===== src/rtl/timer_counter.sv =====
// Memory-mapped programmable down-counter timer with one-shot and auto-reload modes.
// IRQ is the pending flag gated by the interrupt mask bit in CTRL.
module timer_counter #(
    parameter int               WIDTH      = 32,
    parameter logic [WIDTH-1:0] PRESET_RST = '0
) (
    input  logic             clk,
    input  logic             reset,
    input  logic [1:0]       Addr,
    input  logic             WE,
    input  logic [WIDTH-1:0] WD,
    output logic [WIDTH-1:0] RD,
    output logic             IRQ
);
    typedef enum logic [1:0] {S_IDLE, S_LOAD, S_CNT, S_INT} state_t;

    localparam logic [WIDTH-1:0] ONE = WIDTH'(1);

    state_t           state, state_nxt;
    logic [3:0]       ctrl, ctrl_nxt;
    logic [WIDTH-1:0] preset, preset_nxt;
    logic [WIDTH-1:0] count, count_nxt;
    logic             irq_flag, flag_nxt;

    always_ff @(posedge clk or posedge reset) begin
        if (reset) begin
            state    <= S_IDLE;
            ctrl     <= 4'd0;
            preset   <= PRESET_RST;
            count    <= '0;
            irq_flag <= 1'b0;
        end else begin
            state    <= state_nxt;
            ctrl     <= ctrl_nxt;
            preset   <= preset_nxt;
            count    <= count_nxt;
            irq_flag <= flag_nxt;
        end
    end

    always_comb begin
        state_nxt  = state;
        ctrl_nxt   = ctrl;
        preset_nxt = preset;
        count_nxt  = count;
        flag_nxt   = irq_flag;

        case (state)
            S_IDLE: if (ctrl[0]) state_nxt = S_LOAD;
            S_LOAD: begin
                count_nxt = preset;
                state_nxt = S_CNT;
            end
            S_CNT: begin
                if (!ctrl[0]) begin
                    state_nxt = S_IDLE;
                end else if (count > ONE) begin
                    count_nxt = count - ONE;
                end else begin
                    // Expiry at 1 or 0 so a zero preset cannot wrap.
                    count_nxt = '0;
                    flag_nxt  = 1'b1;
                    state_nxt = S_INT;
                end
            end
            S_INT: begin
                if (ctrl[2:1] == 2'b01) begin
                    flag_nxt  = 1'b0;
                    state_nxt = S_LOAD;
                end else begin
                    ctrl_nxt[0] = 1'b0;
                    state_nxt   = S_IDLE;
                end
            end
            default: state_nxt = S_IDLE;
        endcase

        // Bus writes are applied last so they override the FSM's EN clear.
        if (WE) begin
            case (Addr)
                2'd0: begin
                    ctrl_nxt = WD[3:0];
                    flag_nxt = 1'b0;
                end
                2'd1:    preset_nxt = WD;
                default: ;
            endcase
        end
    end

    always_comb begin
        RD = '0;
        case (Addr)
            2'd0:    RD[3:0] = ctrl;
            2'd1:    RD = preset;
            2'd2:    RD = count;
            default: RD = '0;
        endcase
    end

    assign IRQ = irq_flag & ctrl[3];
endmodule


===== config.mk =====
export PLATFORM = asap7
export DESIGN_NAME = timer_counter
export DESIGN_NICKNAME = d
export VERILOG_FILES = /design/src/rtl/timer_counter.sv
export SDC_FILE = /design/constraint.sdc
export NUM_CORES = 1
export LEC_CHECK = 0
export ABC_CLOCK_PERIOD_IN_PS = 540
export BUFFER_PORTS_ARGS = -buffer_cell BUFx4_ASAP7_75t_R
export CAP_MARGIN = 0
export CORE_UTILIZATION = 33
export CORNER = TC
export DETAILED_ROUTE_END_ITERATION = 16
export PLACE_DENSITY_LB_ADDON = 0.08
export REMOVE_ABC_BUFFERS = 1
export SLEW_MARGIN = 20
export SYNTH_ARGS = -nofsm -noshare
export SYNTH_HDL_FRONTEND = slang
export SYNTH_SLANG_ARGS = --single-unit

===== constraint.sdc =====
# times in ps, capacitances in fF
create_clock -name clk -period 540 [get_ports clk]
set_input_delay 135 -clock clk [delete_from_list [all_inputs] [get_ports clk]]
set_output_delay 135 -clock clk [all_outputs]
set_load 5 [all_outputs]

==> results.md, run 1 <==
- Outcome: complete, no violations
- CTS hold repair buffers: 0
- Worst setup SP type: input port
- DRC viols: 0
- Fillcell total: ~1100
- Hold Crit Depth: 1
- Switch Pwr: roughly 340 µW
- Vias after detailed routing: roughly 5200
- Maximum vdd drop: approximately 0.0028 V
- Post-synthesis sequential area ratio: between 30% and 40%
- CTS H-tree lvls: 3
- Critical Path AT: between 300 and 400 ps
- M3 WL: a little under 800 µm
- Synth Flop Type: DFFASRHQNx1
- Vias per cell: 7.34
- Final setup vio count: 0
- Fmax achieved: roughly 2100 MHz
- Reg2reg start: state[1]$_DFFE_PP0P_
- Total GRT Usage: under 10%
- Slowest CP cell: OR2x2
- I/O Pins: 70
- Core footprint: 208 µm²
- Pre-CTS worst setup slack: about 70 ps
- WS Path Type: input port to output port
- Initial core utilization: 33.7%
- Placed Area: between 70 and 80 µm²
- Final Core Density: approximately two fifths
- Nets: approximately 640
- Tmin final: 469 ps
- Number of synthesis warnings: 1
- Clock power frac: ~14%
- Slew of the pin with the lowest slew margin: between 200 and 250 ps
- Clk Latency, worst-skew pair: between 60 and 70 ps
- Port Buf Inserts: 69
- Static Leak: between 50 and 60 nW
- GRT overflow: 0
- Max incr delay on CP: 48 ps
- Comb pwr share: between 40% and 50%
- Final Cycle Share: 86.8%
- Reg2reg setup slack: between 150 and 200 ps
- Synthesis-to-layout area growth: 17.7%
- Part of the power in registers: 38.2%
- Setup Buffers After CTS: 0
- Crit path top cell by count: BUFx4
- Hold Vio Cnt, Final: 0
- CTS buffer count: 9
- Routed WL: 1660 µm
- Largest fanout on the critical path: 9
- Final WS setup: around 70 ps
- Most frequent cells in the layout: 78 x BUFx4, 76 x NAND2x1, 71 x DFFASRHQNx1, 71 x TIEHIx1, 51 x OA21x2
- Clk slew on worst S/H paths: 22 ps
- Crit path capture type: output port
- Die area: about 270 µm²
- Post-synthesis cell count: 484
- DR WL M4: approximately 100 µm
- Avg Inst Size Synth: between 0.1 and 0.15 µm²
- Post-Layout Cell Count: 713
- CTS sink cnt: between 70 and 80
- Design area: 82.3 µm²
- Largest net degree at the start of global routing: roughly 70
- Final HPWL from detailed placement: 1100 µm
- RR Endpoint: count[13]$_DFFE_PP0P_
- Cells on worst reg2reg path: 5
- Commonest non-fill, non-tap cell in the layout: BUFx4
- ANT cells: 0
- Pint: slightly below 500 µW
- Post-route clock skew: ~5.2 ps
- Final Slew Violations: 0
- CTS tree: done
- DRT antenna net count: 0
- DR pass1 iterations: 3
- Post-DR wirelength/cell: ~2.3 µm
- Mapped Area: around 70 µm²
- Synth async-reset ratio: 100%
- # rows: 53
- Share of layout cells above drive strength 1: 34.4%
- First-pass GRT wire length: around 2600 µm
- DR iter-0 viols: 78
- Crit-path cells: BUFx4, INVx1, OR2x2, BUFx3, OAI22x1, BUFx4
- End of the worst hold path: count[31]$_DFFE_PP0P_
- Max Cap Viol: 0
- Startpoint of the worst hold path: preset[31]$_DFFE_PP0P_
- Sw frac: between 40% and 50%
- Synth cell types: 44
- RSZ-0062 raised after global routing: no
- Placed cell count: around 700
- Worst Path Required: about 410 ps
- Vias in the first global route: 4968
- Cts repair resizes: 0
- Routability Congestion: between 0.5 and 0.6
- Clock tree buffer depth: 2
- PD cells: about 10000 mW/mm²
- Hold crit path type: flop to flop
- CTS root buf: BUFx4
- Synth Register Bits: slightly above 70
- Wire length on M2: around 720 µm
- Slew HR: 27.1%
- Die W: 16.6 µm
- Die height: around 17 µm
==> power groups by stage <==
stage          Combinational [mW]  Sequential [mW]  Clock, mW
2_1_floorplan               0.315            0.304          0
3_3_place_gp                0.379            0.320          0
3_5_place_dp                0.383            0.319          0
4_1_cts                     0.384            0.315      0.121
5_1_grt                     0.411            0.321      0.127
6_report                    0.390            0.315      0.119
==> sequential cells by signal, summed over array words and instances (netlist names) <==
register	flops
state	2
ctrl	4
preset	32
irq_flag	1
count	32
==> how the worst max path moves through the flow <==
stage	from	to	cells past startpoint
floorplan	Addr[1]	preset[0]$_DFFE_PP0P_	4
global placement	Addr[1]	RD[8]	6
detailed placement	Addr[1]	RD[16]	6
CTS	Addr[1]	RD[16]	6
global route	Addr[1]	RD[14]	6
finish	Addr[1]	RD[16]	6
==> stage by stage <==
| step | setup TNS (ps) | hold slack [ps] | power (mW) |
|---|---|---|---|
| finish | 0 | 66.5 | 0.823 |
| global route | 0 | 67.2 | 0.858 |
| CTS | 0 | 65.8 | 0.820 |
| detailed placement | 0 | 68.8 | 0.702 |
| global placement | 0 | 69.6 | 0.699 |
| floorplan | -436 | 63.0 | 0.619 |
==> metal layers <==
metal	share of wire, %	GRT usage (%)
M7	0	0
M6	0	0
M5	3.0	2.33
M4	6.1	1.74
M3	47	14.5
M2	43	17.5
==> layout make-up <==
type | instances | area (µm²) | area share, %
Multi-Input combinational cell | 348 | 37.9 | 46.1
Clock buffer | 15 | 1.82 | 2.21
Tap cell | 106 | 3.09 | 3.75
Timing Repair Buffer | 78 | 8.33 | 10.1
Inverter | 23 | 1.06 | 1.29
Tie cell | 71 | 3.11 | 3.77
Clock inverter | 1 | 0.0875 | 0.106
Sequential cell | 71 | 26.9 | 32.7
==> cells by family (layout without fill, tap and decap cells) <==
| kind of cell | count (synthesis) | in the layout | synth area share [%] |
|---|---|---|---|
| DFF | 71 | 71 | 38.5 |
| buffers and inverters | 64 | 117 | 7.25 |
| xor gates and xnor gates | 1 | 1 | 0.229 |
| AOI/OAI and AO/OA | 184 | 184 | 30.7 |
| other | 1 | 71 | 0.0625 |
| and+or+nand+nor | 163 | 163 | 23.3 |
==> critical path, delay by kind of cell <==
family / cells / cell delay, ps
simple gates: 1 / 48
compound gates: 1 / 17
buf+inv: 4 / 129
==> cell usage after synthesis, types with 2 or more instances <==
| library cell | instances | area share, % |
|---|---|---|
| NAND2x1 | 76 | 9.5 |
| DFFASRHQNx1 | 71 | 38 |
| OA21x2 | 51 | 7.4 |
| AO21x1 | 34 | 4.3 |
| OAI22x1 | 33 | 6.9 |
| BUFx2 | 22 | 2.3 |
| INVx1 | 21 | 1.3 |
| AO32x1 | 20 | 3.3 |
| AND2x2 | 19 | 2.4 |
| AOI21x1 | 17 | 2.8 |
| AND3x1 | 14 | 1.8 |
| OA211x2 | 11 | 1.8 |
| NOR2x1 | 10 | 1.3 |
| BUFx6f | 9 | 1.9 |
| AND4x1 | 8 | 1.2 |
| BUFx3 | 7 | 0.88 |
| NAND3x1 | 6 | 1.4 |
| AND5x1 | 5 | 0.83 |
| OR2x2 | 5 | 0.63 |
| AND4x2 | 4 | 0.67 |
| OAI21x1 | 4 | 0.67 |
| OR3x1 | 4 | 0.50 |
| AND2x4 | 3 | 0.63 |
| AND3x4 | 3 | 0.88 |
| AND5x2 | 2 | 0.83 |
| AO31x2 | 2 | 0.67 |
| AO32x2 | 2 | 0.38 |
| AOI22x1 | 2 | 0.42 |
| BUFx4f | 2 | 0.33 |
| OA22x2 | 2 | 0.42 |
| OA31x2 | 2 | 0.63 |
Power figures use the tool's default switching activity.
==> run 2: changes to the inputs <==
--- a/config.mk
+++ b/config.mk
@@ -5,9 +5,10 @@
 export SDC_FILE = /design/constraint.sdc
 export NUM_CORES = 1
 export LEC_CHECK = 0
-export ABC_CLOCK_PERIOD_IN_PS = 540
+export ABC_CLOCK_PERIOD_IN_PS = 595
 export BUFFER_PORTS_ARGS = -buffer_cell BUFx4_ASAP7_75t_R
 export CAP_MARGIN = 0
+export CORE_MARGIN = 2
 export CORE_UTILIZATION = 33
 export CORNER = TC
 export DETAILED_ROUTE_END_ITERATION = 16
==> constraint.sdc (replaced) <==
# times in ps, capacitances in fF
create_clock -name clk -period 595 [get_ports clk]
set_input_delay 148.75 -clock clk [delete_from_list [all_inputs] [get_ports clk]]
set_output_delay 148.75 -clock clk [all_outputs]
set_load 5 [all_outputs]
==> run 2 against run 1 <==
  * Critical endpoint is now RD[28]
  * Clock skew fell by 0.71 ps
  * Cell count fell by 0.70%
  * Non-clock buffer count fell by 3
  * Power fell by 12%
  * Routed wire length rose by 4.9%
==> results.md, run 2 (synthesized netlist as in run 1, its figures left out) <==
- Synthesis-to-layout area growth: 16.3%
- Slew of the pin with the lowest slew margin: 243 ps (+9.36 ps)
- Clock tree buffer depth: 2 (unchanged)
- Largest net degree at the start of global routing: 52 (-28%)
- RSZ-0062 raised after global routing: no
- CTS hold repair buffers: 0 (unchanged)
- Static Leak: 55.9 nW (-3.1%)
- Outcome: complete, no violations
- Commonest non-fill, non-tap cell in the layout: BUFx4
- CTS buffer count: 9 (unchanged)
- Core footprint: 207 µm² (-0.37%)
- Tmin final: slightly above 500 ps
- Hold Crit Depth: 1 (unchanged)
- Final setup vio count: 0 (unchanged)
- ANT cells: 0 (unchanged)
- Final HPWL from detailed placement: 1180 µm (+7.2%)
- # rows: 53 (unchanged)
- Final Cycle Share: between 80% and 90%
- Share of layout cells above drive strength 1: 33.9% (-0.54 points)
- Die height: 18.6 µm (+12%)
- CTS tree: done
- Routability Congestion: 0.539 (-2.5%)
- Largest fanout on the critical path: 19 (+10)
- Vias in the first global route: 4831 (-2.8%)
- Maximum vdd drop: 0.00262 V (-5.1%)
- Initial core utilization: 33.8% (+0.13 points)
- Worst Path Required: 446 ps (+41 ps)
- Clk Latency, worst-skew pair: 63 ps (-2 ps)
- Die W: 18.6 µm (+12%)
- Final WS setup: 87.3 ps (+16.2 ps)
- GRT overflow: 0 (unchanged)
- Post-DR wirelength/cell: 2.46 µm (+5.7%)
- Die area: 344 µm² (+26%)
- Hold Vio Cnt, Final: 0 (unchanged)
- Routed WL: 1740 µm (+4.9%)
- Biggest regs: count x32, preset x32, ctrl x4
- Most frequent cells in the layout: 78 x BUFx4, 76 x NAND2x1, 71 x DFFASRHQNx1, 71 x TIEHIx1, 51 x OA21x2
- Max Cap Viol: 0 (unchanged)
- Total GRT Usage: 6.12% (-1.3 points)
- Port Buf Inserts: 69 (unchanged)
- Setup Buffers After CTS: 0 (unchanged)
- Pre-CTS worst setup slack: 91.5 ps (+21.3 ps)
- DRC viols: 0 (unchanged)
- Clk slew on worst S/H paths: 22 ps (about the same)
- First-pass GRT wire length: 2680 µm (+2.3%)
- Slew HR: 24.1% (-2.9 points)
- WS Path Type: input port to output port
- Hold crit path type: flop to flop
- I/O Pins: 70 (unchanged)
- PD cells: 8930 mW/mm² (-11%)
- Multi-input logic area: 37.9 µm² (unchanged)
- Vias per cell: 7.29 (-0.60%)
- DR pass1 iterations: 3 (unchanged)
- Worst setup SP type: input port
- Fillcell total: 1092 (+2.3%)
- Cts repair resizes: 0 (unchanged)
- Critical Path AT: 359 ps (+25 ps)
- Post-route clock skew: 4.48 ps (-0.711 ps)
- DRT antenna net count: 0 (unchanged)
- Final Slew Violations: 0 (unchanged)
- Vias after detailed routing: 5162 (-1.3%)
- DR iter-0 viols: 85 (+9.0%)
- FF+latch area: 26.9 µm² (unchanged)
- CTS root buf: BUFx4
- CTS H-tree lvls: 3 (unchanged)
- Cells on worst reg2reg path: 5 (unchanged)
- Fmax achieved: around 2000 MHz
- Crit path capture type: output port
- Nets: 636 (-0.47%)
- CTS sink cnt: 71 (unchanged)
- Setup total negative slack: 0 ps (unchanged)
run 2: cell count changes in the layout (fill, tap and decap cells not counted), sizes merged:
cell / change
INV: -1
BUF: -4
run 2: power breakdown:
group	total, mW	switching [mW]	internal (mW)
Combinational	0.347	0.175	0.171
Clock	0.0941	0.0480	0.0461
Sequential	0.286	0.0838	0.202
run 2: worst paths after layout:
kind | endpoint | from | slack (ps)
min in group asynchronous | preset[9]$_DFFE_PP0P_ | reset | 119
worst max-delay path | RD[28] | Addr[1] | 87
worst min register to register | count[31]$_DFFE_PP0P_ | preset[31]$_DFFE_PP0P_ | 67
max in group asynchronous | preset[8]$_DFFE_PP0P_ | reset | 333
worst min-delay path | count[31]$_DFFE_PP0P_ | preset[31]$_DFFE_PP0P_ | 67
worst max register to register | count[9]$_DFFE_PP0P_ | state[1]$_DFFE_PP0P_ | 214
run 2: stage by stage:
| step | hold WS, ps | instances | utilization, % | power [mW] | cell area (µm²) |
|---|---|---|---|---|---|
| 2_1_floorplan | 63.0 | 513 | - | 0.561 | 69.0 |
| 3_3_place_gp | 70.0 | 694 | 38.5 | 0.635 | 79.8 |
| 3_5_place_dp | 69.0 | 694 | 38.5 | 0.637 | 79.8 |
| 4_1_cts | 65.9 | 708 | 39.3 | 0.731 | 81.3 |
| 5_1_grt | 67.4 | 708 | 39.3 | 0.756 | 81.3 |
| 6_report | 66.5 | 708 | 39.3 | 0.727 | 81.3 |
run 2: worst max-delay path, stage by stage:
cell     delay [ps]
BUFx4            26
INVx1            25
OR2x2            51
BUFx6f           40
OAI22x1          18
BUFx4            37
run 2: per-layer routing:
layer  wire [µm]  vias to the layer above  global-route usage, %
M3           854                      222                   12.3
M7             0                        -                      0
M1             -                     1910                      -
M6             0                        0                      0
M5            52                        0                   1.55
M4           112                       49                   2.13
M2           721                     2981                   13.9
run 2: final cells by class:
| type | instances | area share, % |
|---|---|---|
| Multi-Input combinational cell | 348 | 46.6 |
| Tap cell | 106 | 3.80 |
| Timing Repair Buffer | 75 | 9.45 |
| Tie cell | 71 | 3.82 |
| Sequential cell | 71 | 33.1 |
| Clock buffer | 14 | 1.90 |
| Inverter | 23 | 1.31 |
==> run 3: changes to the inputs <==
--- a/config.mk
+++ b/config.mk
@@ -5,6 +5,7 @@
 export SDC_FILE = /design/constraint.sdc
 export NUM_CORES = 1
 export LEC_CHECK = 0
+export ABC_AREA = 1
 export ABC_CLOCK_PERIOD_IN_PS = 595
 export BUFFER_PORTS_ARGS = -buffer_cell BUFx4_ASAP7_75t_R
 export CAP_MARGIN = 0
==> run 3 against run 2 <==
  * Via count down 6.5%
  * Maximum frequency grew 5.8%
  * Power increased by 0.87%
  * Critical path depth unchanged
  * First-iteration DRC count increased by 32%
  * Worst hold slack improved by 10 ps
  * Sequential power fell by 10%
  * Die area fell by 1.7%
  * Combinational power up 7.8%
  * Clock-buffer cell count decreased by 2
  * Flip-flop and latch count unchanged
  * Critical path type unchanged
==> results.md, run 3 <==
- DR WL M4: 96 µm (-14%)
- Number of synthesis warnings: 1 (unchanged)
- Slew HR: 31.5% (+7.4 points)
- Reg2reg start: count[22]$_DFFE_PP0P_
- Adder-Cell Fraction of Synth Area: 0% (unchanged)
- Worst setup SP type: input port
- Ranking of synthesized cells by area: DFFASRHQNx1 39%, NOR2x1 12%, AO21x1 9.1%
- CTS H-tree lvls: 3 (unchanged)
- Clk slew on worst S/H paths: 26 ps (+3 ps)
- Setup total negative slack: 0 ps (unchanged)
- Clock tree buffer depth: 2 (unchanged)
- Design area: 82.0 µm² (+0.81%)
- DRT antenna net count: 0 (unchanged)
- Synth Flop Type: DFFASRHQNx1
- Mapped Area: 68.4 µm² (-2.2%)
- Avg Inst Size Synth: 0.130 µm² (-10%)
- Critical path startpoint: Addr[1]
- Crit path capture type: output port
- Final Power: 733 µW (+0.87%)
- First-pass GRT wire length: 2460 µm (-8.3%)
- Clk Latency, worst-skew pair: 65 ps (about the same)
- Final WS setup: 115 ps (+27.8 ps)
- DRC viols: 0 (unchanged)
- Nets: 694 (+9.1%)
- Post-Layout Cell Count: 766 (+8.2%)
- Reg2reg setup slack: 223 ps (+10 ps)
- Maximum vdd drop: 0.00189 V (-28%)
- CTS hold repair buffers: 0 (unchanged)
- Most numerous cell in the Yosys netlist: NOR2x1
- Hold_ws: 76.5 ps (+9.96 ps)
- Largest fanout on the critical path: 32 (+13)
- GRT overflow: 0 (unchanged)
- Synth async-reset ratio: 100% (unchanged)
- Cts repair resizes: 0 (unchanged)
- Post-DR wirelength/cell: 2.04 µm (-17%)
- Pre-CTS worst setup slack: 115 ps (+23.4 ps)
- Final HPWL from detailed placement: 1120 µm (-5.7%)
- Vias in the first global route: 4564 (-5.5%)
- Hold Vio Cnt, Final: 0 (unchanged)
- Placed Area: 80.2 µm² (+0.51%)
- Final setup vio count: 0 (unchanged)
- Synth top area share: 39.4% (+0.88 points)
- ANT cells: 0 (unchanged)
- CTS root buf: BUFx4
- M3 WL: 763 µm (-11%)
- I/O Pins: 70 (unchanged)
- WS Path Type: input port to output port
- Post-synthesis sequential area ratio: 39.4% (+0.88 points)
- Synthesis-to-layout area growth: 19.9%
- Post-synthesis xor/xnor area fraction: 3.05% (+2.8 points)
- Largest net degree at the start of global routing: 65 (+25%)
- Post-synthesis cell count: 526 (+8.7%)
- Post-route clock skew: 5.06 ps (+0.576 ps)
- Fmax achieved: 2080 MHz (+5.8%)
- DR pass1 iterations: 3 (unchanged)
- Commonest non-fill, non-tap cell in the layout: NOR2x1
- Tmin final: 480 ps (-27.8 ps)
- Port Buf Inserts: 69 (unchanged)
- Die height: 18.4 µm (-0.88%)
- Worst Path Required: 446 ps (about the same)
- Vias after detailed routing: 4824 (-6.5%)
- Crit path to: RD[17]
- RSZ-0062 raised after global routing: no
- Synth Register Bits: 71 (unchanged)
- Core footprint: 201 µm² (-3.0%)
- Biggest regs: count x32, preset x32, ctrl x4
- Die W: 18.4 µm (-0.88%)
- Outcome: complete, no violations
- Synth cell types: 26 (-41%)
- Hold crit path type: flop to flop
- Wire length on M2: 655 µm (-9.2%)
- # rows: 52 (-1.9%)
- Post-synthesis simple-gate area fraction: 22.9% (-0.43 points)
- Total GRT Usage: 5.67% (-0.45 points)
- Routability Congestion: 0.534 (-0.89%)
- Share of layout cells above drive strength 1: 20.5% (-13 points)
- CTS buffer count: 9 (unchanged)
- Initial core utilization: 34.0% (+0.26 points)
- Compound-gate portion of the synthesized area: 26.1% (-4.5 points)
- CTS sink cnt: 71 (unchanged)
- Setup Buffers After CTS: 0 (unchanged)
- Synth area leader: DFFASRHQNx1
- Final Core Density: 40.8% (+1.5 points)
- Die area: 338 µm² (-1.7%)
- Main combinational cell family by area after synthesis: compound AO/OA/AOI/OAI gates
- Slew of the pin with the lowest slew margin: 219 ps (-23.6 ps)
- Static Leak: 53.9 nW (-3.7%)
- DR iter-0 viols: 112 (+32%)
- Final Slew Violations: 0 (unchanged)
- CTS tree: done
- Max Cap Viol: 0 (unchanged)
- PD cells: 8940 mW/mm² (about the same)
- Most frequent cells in the layout: 91 x NOR2x1, 81 x INVx1, 78 x BUFx4
- Cells on worst reg2reg path: 8 (+3)
- Final Cycle Share: 80.6% (-4.7 points)
- Synth cell count leaders: 91 x NOR2x1, 82 x INVx1, 71 x AO21x1, 71 x DFFASRHQNx1, 40 x AOI21x1
- Placed cell count: 750 (+8.1%)
- Vias per cell: 6.30 (-14%)
- RR Endpoint: count[13]$_DFFE_PP0P_
- Critical Path AT: 331 ps (-28 ps)
- Routed WL: 1560 µm (-10%)
## run 3: worst min-delay path by stage
| stage | from | endpoint | cells after the start |
|---|---|---|---|
| finish | preset[31]$_DFFE_PP0P_ | preset[31]$_DFFE_PP0P_ | 2 |
| CTS | preset[19]$_DFFE_PP0P_ | count[19]$_DFFE_PP0P_ | 2 |
| detailed placement | preset[31]$_DFFE_PP0P_ | preset[31]$_DFFE_PP0P_ | 2 |
| global route | preset[19]$_DFFE_PP0P_ | count[19]$_DFFE_PP0P_ | 2 |
| floorplan | irq_flag$_DFF_PP0_ | irq_flag$_DFF_PP0_ | 2 |
| global placement | preset[31]$_DFFE_PP0P_ | preset[31]$_DFFE_PP0P_ | 2 |
## run 3: kinds of logic after synthesis
| kind of cell | Yosys count |
|---|---|
| xor+xnor | 13 |
| flops | 71 |
| simple gates | 165 |
| compound gates | 167 |
| other cells | 1 |
| buf+inv | 109 |
## run 3: layer usage
| metal | vias to the layer above | part of all wire (%) | track usage, % |
|---|---|---|---|
| M1 | 1884 | - | - |
| M2 | 2704 | 42 | 12.7 |
| M3 | 189 | 49 | 11.3 |
| M4 | 47 | 6.1 | 2.01 |
| M5 | 0 | 3.1 | 1.62 |
| M6 | 0 | 0 | 0 |
| M7 | - | 0 | 0 |
## run 3: cell type report
| type | instances | area [µm²] |
|---|---|---|
| flip-flops and latches | 71 | 26.9 |
| multi-input cells | 345 | 35.6 |
| clock buffers | 12 | 1.47 |
| inverters | 82 | 3.60 |
| well taps | 104 | 3.03 |
| repair buffers | 77 | 7.92 |
| clock inverters | 4 | 0.321 |
| tie cells | 71 | 3.11 |
| fillers | 1038 | 119 |
## run 3: report_power, final
| part | switching [mW] | internal, mW | total (mW) |
|---|---|---|---|
| registers | 0.0572 | 0.199 | 0.256 |
| logic | 0.217 | 0.157 | 0.374 |
| clock network | 0.0544 | 0.0483 | 0.103 |
## run 3: critical path: stages
cell	delay (ps)
BUFx4	23
INVx1	26
NOR2x1	16
BUFx3	40
AO22x1	39
BUFx4	31
